[config.mk]
export PLATFORM = asap7
export DESIGN_NAME = unpadding
export DESIGN_NICKNAME = d
export VERILOG_FILES = /design/src/rtl/unpadding.sv
export SDC_FILE = /design/constraint.sdc
export NUM_CORES = 1
export LEC_CHECK = 0
export ABC_AREA = 1
export BUFFER_PORTS_ARGS = -buffer_cell BUFx2_ASAP7_75t_R
export CORE_UTILIZATION = 50
export CORNER = TC
export DETAILED_ROUTE_END_ITERATION = 8
export HOLD_SLACK_MARGIN = 3.0
export PLACE_DENSITY = 0.79
export SETUP_SLACK_MARGIN = 30.0
export SLEW_MARGIN = 20
export SYNTH_ARGS = -nofsm -noshare
export SYNTH_HDL_FRONTEND = slang
export SYNTH_SLANG_ARGS = --single-unit
[constraint.sdc]
# times in ps, capacitances in fF
create_clock -name clk -period 560 [get_ports clk]
set_input_delay 112 -clock clk [delete_from_list [all_inputs] [get_ports clk]]
set_output_delay 112 -clock clk [all_outputs]
set_load 5 [all_outputs]
[src/rtl/unpadding.sv]
// unpadding: streaming border removal for a padded square frame.
// Accepts a row-major (OUTPUT_SIZE+2*PAD)^2 pixel stream and forwards only the
// interior OUTPUT_SIZE^2 pixels through a single output register with
// ready/valid handshakes on both sides.
// Optional feature: define UNPAD_BORDER_CHECK_EN to compare every discarded
// border pixel against PAD_VALUE and raise a sticky border_err on mismatch.

module unpadding #(
  parameter int unsigned OUTPUT_SIZE = 62,
  parameter int unsigned PAD         = 1,
  parameter int unsigned PIXEL_BITS  = 4,
  parameter int unsigned PAD_VALUE   = 1,
  parameter int unsigned INPUT_SIZE  = OUTPUT_SIZE + 2 * PAD
) (
  input  logic                  clk,
  input  logic                  rst_n,
  input  logic                  start,
  input  logic                  in_valid,
  input  logic [PIXEL_BITS-1:0] in_data,
  output logic                  in_ready,
  output logic                  out_valid,
  output logic [PIXEL_BITS-1:0] out_data,
  input  logic                  out_ready,
  output logic                  out_last,
  output logic                  busy,
  output logic                  done,
  output logic                  border_err
);

  localparam int unsigned CW = (INPUT_SIZE > 1) ? $clog2(INPUT_SIZE) : 1;

  localparam logic [CW-1:0] LoIdx   = CW'(PAD);
  localparam logic [CW-1:0] HiIdx   = CW'(INPUT_SIZE - PAD);
  localparam logic [CW-1:0] LastIdx = CW'(INPUT_SIZE - 1);
  localparam logic [CW-1:0] LastInt = CW'(INPUT_SIZE - PAD - 1);

  localparam logic [PIXEL_BITS-1:0] PadPix = PIXEL_BITS'(PAD_VALUE);

  localparam logic [1:0] StIdle  = 2'd0;
  localparam logic [1:0] StRun   = 2'd1;
  localparam logic [1:0] StDrain = 2'd2;
  localparam logic [1:0] StDone  = 2'd3;

  logic [1:0]            state_q, state_d;
  logic [CW-1:0]         row_q, row_d;
  logic [CW-1:0]         col_q, col_d;
  logic                  out_valid_q;
  logic [PIXEL_BITS-1:0] out_data_q;
  logic                  out_last_q;

  logic interior;
  logic accept;
  logic push;
  logic pop;
  logic frame_end;

  assign interior = (row_q >= LoIdx) && (row_q < HiIdx) &&
                    (col_q >= LoIdx) && (col_q < HiIdx);

  // Border pixels are always swallowed; interior pixels wait for output space.
  always_comb begin
    in_ready = 1'b0;
    if (state_q == StRun) begin
      in_ready = interior ? (!out_valid_q || out_ready) : 1'b1;
    end
  end

  assign accept    = in_valid && in_ready;
  assign push      = accept && interior;
  assign pop       = out_valid_q && out_ready;
  assign frame_end = accept && (row_q == LastIdx) && (col_q == LastIdx);

  // Next-state and raster position counters.
  always_comb begin
    state_d = state_q;
    row_d   = row_q;
    col_d   = col_q;
    case (state_q)
      StIdle: begin
        if (start) begin
          state_d = StRun;
          row_d   = '0;
          col_d   = '0;
        end
      end
      StRun: begin
        if (accept) begin
          if (col_q == LastIdx) begin
            col_d = '0;
            row_d = (row_q == LastIdx) ? '0 : row_q + CW'(1);
          end else begin
            col_d = col_q + CW'(1);
          end
          if (frame_end) begin
            state_d = StDrain;
          end
        end
      end
      StDrain: begin
        // Leave once the output register is empty or drains this cycle.
        if (!out_valid_q || out_ready) begin
          state_d = StDone;
        end
      end
      StDone: begin
        state_d = StIdle;
      end
      default: begin
        state_d = StIdle;
      end
    endcase
  end

  // State and counter registers.
  always_ff @(posedge clk or negedge rst_n) begin
    if (!rst_n) begin
      state_q <= StIdle;
      row_q   <= '0;
      col_q   <= '0;
    end else begin
      state_q <= state_d;
      row_q   <= row_d;
      col_q   <= col_d;
    end
  end

  // Single-entry output register; a push wins over a simultaneous pop.
  always_ff @(posedge clk or negedge rst_n) begin
    if (!rst_n) begin
      out_valid_q <= 1'b0;
      out_data_q  <= '0;
      out_last_q  <= 1'b0;
    end else if (push) begin
      out_valid_q <= 1'b1;
      out_data_q  <= in_data;
      out_last_q  <= (row_q == LastInt) && (col_q == LastInt);
    end else if (pop) begin
      out_valid_q <= 1'b0;
      out_last_q  <= 1'b0;
    end
  end

  assign out_valid = out_valid_q;
  assign out_data  = out_data_q;
  assign out_last  = out_last_q;
  assign busy      = (state_q == StRun) || (state_q == StDrain);
  assign done      = (state_q == StDone);

`ifdef UNPAD_BORDER_CHECK_EN
  logic border_err_q;

  // Sticky mismatch flag for discarded border pixels, cleared on a new frame.
  always_ff @(posedge clk or negedge rst_n) begin
    if (!rst_n) begin
      border_err_q <= 1'b0;
    end else if ((state_q == StIdle) && start) begin
      border_err_q <= 1'b0;
    end else if (accept && !interior && (in_data != PadPix)) begin
      border_err_q <= 1'b1;
    end
  end

  assign border_err = border_err_q;
`else
  // PAD_VALUE only matters to the border checker.
  logic unused_pad_pix;
  assign unused_pad_pix = ^PadPix;
  assign border_err     = 1'b0;
`endif

endmodule

==> impl_metrics.yaml, run 1 <==
clocking:
  clkTransAtPathRegs_ps: 33
  cts_hold_buf: 0
  root_buffer: "BUFx2"
  cts_buffers: 3
  htreeDepth: 1
  cts_tree: "done"
  cts_setup_buffers: 0
  ctsResizeCount: 0
  cts_max_path_buffers: 2
  clk_latency_ps: 47
  clock-sinks: 20
sta:
  timing.setup.tns_ps: 0
  rsz0062_at_grt: "no"
  max_freq_mhz: 2340
  fin_crit_sh: 0.762
  hold_viol_final: 0
  slew_headroom: 0.451
  final.setup_skew_ps: 3.84
  layout_min_cycle_time_ps: 426
  tightest_slew_ps: 176
  finalSetupViolCount: 0
  finalMaxSlewViolations: 0
global_routing:
  grt_pass1_vias: 1484
  grt_use_total: 0.0657
  grt_max_degree: 21
  grt_overflow_total: 0
  grt_pass1_wl_um: 667
synth:
  synth_top_area_frac: 0.309
  ys_ff_latch: 20
  syn_inst: 185
  synth_area_leader_cell: "DFFASRHQNx1"
  synth_area_um2: 24.5
  ys_types: 26
  yosysSeqAreaShare: 0.309
  ys_warn_count: 1
  avgSynthCellArea_um2: 0.132
  synth_area_leaders: "DFFASRHQNx1 31%, OAI21x1 9.5%, NAND3x1 9.2%"
finish:
  fillers: 253
  final_util: 0.586
  synthToLayoutAreaGrowth_pct: 12.4
  final_area_um2: 27.5
  num-nets-final: 230
  n_antenna_cell: 0
  drive_gt1_frac: 0.251
route:
  route.m4.wl_um: 33
  vias: 1566
  wl_m2_um: 149
  vias_per_cell: 5.82
  wl_m3_um: 192
  detail-route-antenna-nets: 0
  finalWirelength_um: 386
  drt_iter0_drc: 42
  wl_per_cell_um: 1.43
  firstDrtPassIters: 2
  drc_errors: 0
die:
  initial_utilization: 0.521
  die_w_um: 9.00
  die_area_um2: 81.0
  row_count: 25
  die_h_um: 9.00
  core_um2: 47.0
  io_pins: 19
worst_setup_path:
  arrival_ps: 314
  worstPathRequired_ps: 448
  end_kind: "output pin"
  path_max_fanout: 9
  path_class: "flip-flop to output pin"
  critPathLaunchType: "flip-flop"
power:
  power.share.switching: 0.588
  peakVddDrop_mv: 2.28
  p_leak_uw: 0.0180
  p_comb_frac: 0.676
  seqPwrFrac: 0.257
  p_sw_uw: 161
  power_density_nw_per_um2: 9920
  clkPwrFrac: 0.067
  p_int_uw: 112
worst_hold_path:
  hp-class: "primary input to asynchronous set/reset pin"
run:
  max_cap_viol_count: 0
place:
  port_buffers: 17
  dpl-instance-area_um2: 27.3
  gp_congestion: 0.538
  dpl.hpwl_um: 315
status:
  status: "complete, no violations"
[metal layers]
layer,GRT usage,vias to the layer above,share of wire
M7,0,-,0
M6,0,0,0
M3,0.126,65,0.50
M5,0.0218,0,0.028
M2,0.149,863,0.39
M4,0.0245,12,0.085
M1,-,626,-
[critical path: stages, from the launching register on]
cell         delay (ps)
DFFASRHQNx1         130
INVx11               28
NOR2x2               33
INVx4                20
AOI21x1              21
BUFx2                32
[final timing paths]
check / to / startpoint / slack, ps / cells past startpoint
worst max-delay path: in_ready / state_q[1] / 134 / 5
worst min-delay path: state_q[0] / rst_n / 69 / 1
worst max register to register: row_q[3] / state_q[1] / 191 / 7
worst min register to register: col_q[0] / col_q[0] / 70 / 1
max in group asynchronous: row_q[4] / rst_n / 465 / 1
min in group clk: col_q[0] / col_q[0] / 70 / 1
[cells in the mapped netlist, drive strengths merged]
cell type / number
INV: 37
NAND2: 33
NOR2: 22
DFFASRHQN: 20
OAI21: 20
NAND3: 14
AND3: 9
AO21: 7
AOI21: 5
BUF: 5
NOR3: 3
OA21: 2
OR3: 2
OR4: 2
AND2: 1
AO31: 1
TIEHI: 1
TIELO: 1
[through the flow]
stage          cells  total power (µW)  setup WS (ps)  hold WS [ps]
2_1_floorplan    204               240            261          68.7
3_5_place_dp     266               256            192          71.7
6_report         269               273            134          69.4
5_1_grt          269               284            124          69.9
3_3_place_gp     266               255            197          71.5
4_1_cts          269               274            134          69.9
[cell usage in the layout, fill, tap and decap left out, types with 2 or more instances in the layout]
master,synthesis,final
NAND3x1,14,14
AOI21x1,5,5
NOR2x1,10,10
NAND2x1,19,19
NOR3x1,3,3
NAND2x2,14,14
OAI21x1,20,20
INVx2,3,3
BUFx2,1,20
TIEHIx1,1,20
DFFASRHQNx1,20,20
NOR2x2,12,12
OA21x2,2,2
AND3x1,9,9
AO21x1,7,7
OR4x1,2,2
OR3x1,2,2
INVx1,32,32
[cells by family after synthesis]
kind of cell    after synthesis  synth area share
compound gates               35             0.162
buf+inv                      42             0.105
flops                        20             0.309
other cells                   2           0.00357
simple gates                 86             0.421
[layout make-up]
class,instances,area (µm²),area share
multi-input cells,121,14.3,0.518
flip-flops and latches,20,7.58,0.275
inverters,37,1.85,0.0672
well taps,50,1.46,0.0529
repair buffers,17,1.24,0.0450
tie cells,21,0.919,0.0334
clock buffers,3,0.219,0.00794
[flip-flops by register name, indices dropped and copies added, names as in the netlist]
name / count
state_q: 2
out_data: 4
col_q: 6
out_last: 1
out_valid: 1
row_q: 6
[power groups by stage]
| stage | Combinational, µW | Sequential, µW | Clock (µW) |
|---|---|---|---|
| after floorplan | 175 | 65.0 | 0 |
| after detailed placement | 185 | 71.3 | 0 |
| after CTS | 185 | 70.1 | 18.7 |
| after global placement | 184 | 71.2 | 0 |
| final | 185 | 70.1 | 18.4 |
| after global routing | 193 | 71.1 | 19.8 |
No activity file was read; power rests on OpenSTA's default activity.
==> run 2: changes to the inputs <==
Settings changed: PLACE_DENSITY 0.79 to 0.82.
Clock period 560 ps to 373 ps, I/O delays scaled along.
==> impl_metrics.yaml, run 2 (synthesis results as in run 1) <==
die:
  row_count: 25
  die_w_um: 9.00
  core_um2: 47.0
  io_pins: 19
  die_h_um: 9.00
  initial_utilization: 0.521
  die_area_um2: 81.0
power:
  total_power_uw: 446
  p_leak_uw: 0.0202
  peakVddDrop_mv: 3.52
  power_density_nw_per_um2: 15500
status:
  status: "complete, no violations"
global_routing:
  grt_overflow_total: 0
  grt_max_degree: 21
  grt_pass1_wl_um: 678
  grt_pass1_vias: 1556
  grt_use_total: 0.0659
finish:
  final_common_cell: "INVx1"
  final_cell_mix: "32 x INVx1, 20 x OAI21x1, 20 x DFFASRHQNx1, 20 x TIEHIx1"
  final_util: 0.613
  drive_gt1_frac: 0.290
  synthToLayoutAreaGrowth_pct: 17.5
  num-nets-final: 241
  n_antenna_cell: 0
sta:
  timing.setup.tns_ps: 0
  max_freq_mhz: 2970
  holdWs_ps: 30.3
  finalSetupViolCount: 0
  setup_ws_ps: 36.2
  tightest_slew_ps: 112
  rsz0062_at_grt: "yes"
  hold_viol_final: 0
  layout_min_cycle_time_ps: 337
  final.setup_skew_ps: 4.66
  fin_crit_sh: 0.903
  slew_headroom: 0.650
  finalMaxSlewViolations: 0
clocking:
  htreeDepth: 1
  root_buffer: "BUFx2"
  cts_max_path_buffers: 2
  cts_hold_buf: 0
  cts_buffers: 3
  cts_tree: "done"
  clkTransAtPathRegs_ps: 38
  clk_latency_ps: 48
  clock-sinks: 20
worst_setup_path:
  path_max_fanout: 4
  end_kind: "output pin"
  worstPathRequired_ps: 298
  arrival_ps: 262
  r2r-start: "col_q[3]"
  rr_worst_depth: 11
  r2r-end: "row_q[3]"
  ff2ff_setup_slack_ps: 59
  critPathLaunchType: "flip-flop"
  path_class: "flip-flop to output pin"
route:
  wl_per_cell_um: 1.40
  drt_iter0_drc: 21
  firstDrtPassIters: 2
  detail-route-antenna-nets: 0
  finalWirelength_um: 392
  drc_errors: 0
  vias_per_cell: 5.78
  vias: 1625
place:
  dp_slack_ps: 68.8
  dpl.hpwl_um: 310
  port_buffers: 17
  gp_congestion: 0.517
worst_hold_path:
  hp-class: "primary input to asynchronous set/reset pin"
run:
  max_cap_viol_count: 0
run 2: cell types whose count changed in the layout (fill, tap and decap cells not counted):
cell    previous run  this run
BUFx3              0        10
BUFx8              0         1
BUFx6f             0         2
BUFx2             20        19
run 2: worst max-delay path by stage:
stage / to / slack [ps] / depth (start not counted) / from
finish: in_ready / 36 / 7 / col_q[3]
global route: in_ready / 26 / 7 / col_q[3]
CTS: in_ready / 33 / 7 / col_q[3]
detailed placement: row_q[1] / 69 / 10 / col_q[3]
global placement: row_q[1] / 71 / 10 / row_q[3]
floorplan: state_q[0] / 74 / 10 / col_q[0]
run 2: stage by stage:
stage | area, µm² | cells
2_1_floorplan | 25.3 | 204
3_3_place_gp | 27.6 | 269
3_5_place_dp | 27.6 | 269
4_1_cts | 28.7 | 280
5_1_grt | 28.8 | 281
6_report | 28.8 | 281
run 2: worst max-delay path, cell delays in order, from the launching register on:
cell and delay [ps]:
DFFASRHQNx1 87, NAND2x1 29, NOR2x1 16, NAND2x1 17
NAND2x1 11, NOR2x1 13, AOI21x1 13, BUFx3 27
run 2: final cells by class:
type	count	area, µm²
Tap cell	50	1.46
Clock buffer	4	0.394
Sequential cell	20	7.58
Multi-Input combinational cell	121	14.3
Tie cell	21	0.919
Timing Repair Buffer	28	2.33
Inverter	37	1.85
Fill cell	238	18.2
run 2: metal layers:
metal,vias up,GRT usage,wire length (µm)
M7,-,0,0
M6,0,0,0
M5,0,0.0174,8
M4,10,0.0208,36
M3,64,0.129,192
M2,902,0.154,155
M1,649,-,-
run 2: what timing repair did:
action                                  CTS  global route
setup buffers                             7             1
endpoints found under the setup margin    2             1
pin swaps                                 2             4
gates resized for setup                   1             0
endpoints found under the hold margin     0             0
run 2: where the power goes:
| group | switching, µW | leakage, µW | internal [µW] |
|---|---|---|---|
| logic | 210 | 0.0168 | 104 |
| registers | 19.2 | 0.00302 | 75.3 |
| clock network | 20.5 | 0.000443 | 17.3 |
==> run 3: changes to the inputs <==
Settings changed: MAX_ROUTING_LAYER set to M5.
==> impl_metrics.yaml, run 3 (synthesis results as in run 1) <==
worst_setup_path:
  critPathLaunchType: "flip-flop"
  r2r-start: "col_q[3]"
  slowest_stage: "DFFASRHQNx1"
  critPathLaunch: "col_q[3]"
  ff2ff_setup_slack_ps: 53
  end_kind: "output pin"
  rr_worst_depth: 11
  path_cells: "NAND2x1, NOR2x1, NAND2x1, NAND2x1, NOR2x1, AOI21x1, BUFx3"
  max_stage_delay_ps: 87
  cp_common_cell: "NAND2x1"
  r2r-end: "row_q[2]"
  worstPathRequired_ps: 298
  path_max_fanout: 4
  path_class: "flip-flop to output pin"
  arrival_ps: 268
route:
  drt_iter0_drc: 40
  wl_m3_um: 196
  vias_per_cell: 5.81
  wl_per_cell_um: 1.44
  wl_m2_um: 162
  detail-route-antenna-nets: 0
  firstDrtPassIters: 2
  route.m4.wl_um: 38
  vias: 1634
  finalWirelength_um: 406
  drc_errors: 0
power:
  power.share.switching: 0.560
  p_comb_frac: 0.700
  seqPwrFrac: 0.215
  power_density_nw_per_um2: 15500
  peakVddDrop_mv: 3.94
  clkPwrFrac: 0.084
  p_leak_uw: 0.0200
  p_int_uw: 196
  p_sw_uw: 250
clocking:
  htreeDepth: 1
  clock-sinks: 20
  clk_latency_ps: 49
  cts_buffers: 3
  cts_tree: "done"
  cts_max_path_buffers: 2
  root_buffer: "BUFx2"
  clkTransAtPathRegs_ps: 38
sta:
  timing.setup.tns_ps: 0
  slew_headroom: 0.643
  rsz0062_at_grt: "yes"
  finalMaxSlewViolations: 0
  layout_min_cycle_time_ps: 343
  fin_crit_sh: 0.918
  tightest_slew_ps: 114
  final.setup_skew_ps: 5.80
  finalSetupViolCount: 0
  max_freq_mhz: 2920
  hold_viol_final: 0
die:
  row_count: 25
  die_w_um: 9.00
  die_h_um: 9.00
  io_pins: 19
  die_area_um2: 81.0
  core_um2: 47.0
  initial_utilization: 0.521
global_routing:
  grt_max_degree: 21
  grt_overflow_total: 0
  grt_use_total: 0.0891
  grt_pass1_wl_um: 695
  grt_pass1_vias: 1580
run:
  max_cap_viol_count: 0
finish:
  num-nets-final: 241
  synthToLayoutAreaGrowth_pct: 17.3
  final_common_cell: "INVx1"
  n_antenna_cell: 0
  final_cell_mix: "32 x INVx1, 20 x OAI21x1, 20 x DFFASRHQNx1, 20 x TIEHIx1"
  drive_gt1_frac: 0.290
  final_util: 0.611
place:
  port_buffers: 17
  gp_congestion: 0.577
  dpl.hpwl_um: 311
status:
  status: "complete, no violations"
worst_hold_path:
  hp-class: "primary input to asynchronous set/reset pin"
==> run 3: metrics by stage <==
stage	setup WS [ps]	cells	power [µW]	cell area [µm²]	hold slack, ps
after floorplan	73.6	204	361	25.3	53.4
after global placement	70.5	269	391	27.6	71.4
after detailed placement	67.2	269	393	27.6	71.8
after CTS	30.5	277	437	28.4	30.6
after global routing	18.8	281	463	28.8	27.1
final	30.4	281	446	28.8	27.6
==> run 3: what timing repair did <==
action                                  4_1_cts  5_1_grt
gates resized for setup                       1        0
pin swaps                                     1        2
setup buffers                                 4        4
hold buffers                                  0        0
endpoints found under the setup margin        2        2
==> run 3: area by class of cell <==
type	instances	area [µm²]
tie	21	0.919
tap	50	1.46
multi-input combinational	121	14.3
clock buffer	4	0.394
timing repair buffer	28	2.27
sequential	20	7.58
inverter	37	1.85
fill	235	18.3
==> run 3: how the worst max path moves through the flow <==
| stage | end | cells past startpoint |
|---|---|---|
| 2_1_floorplan | state_q[0] | 10 |
| 3_3_place_gp | row_q[1] | 10 |
| 3_5_place_dp | row_q[5] | 10 |
| 4_1_cts | in_ready | 7 |
| 5_1_grt | in_ready | 7 |
| 6_report | in_ready | 7 |
==> run 3: metal layers <==
layer	track usage	vias up	share of wire
M7	-	-	0
M6	-	0	0
M5	0.0180	0	0.020
M4	0.0141	11	0.094
M3	0.136	98	0.48
M2	0.164	876	0.40
M1	-	649	-
==> run 3: power by group through the flow <==
stage | Clock (µW) | Combinational (µW) | Sequential [µW]
finish | 37.7 | 313 | 96.2
global placement | 0 | 289 | 102
CTS | 38.0 | 302 | 96.8
detailed placement | 0 | 291 | 102
floorplan | 0 | 263 | 97.6
global route | 40.0 | 325 | 97.7
==> run 3: critical path, delay by kind of cell (launching register included) <==
kind	cells	cell delay, ps
AO/OA/AOI/OAI	1	13
buffers and inverters	1	28
flip-flops	1	87
AND/OR/NAND/NOR	5	90
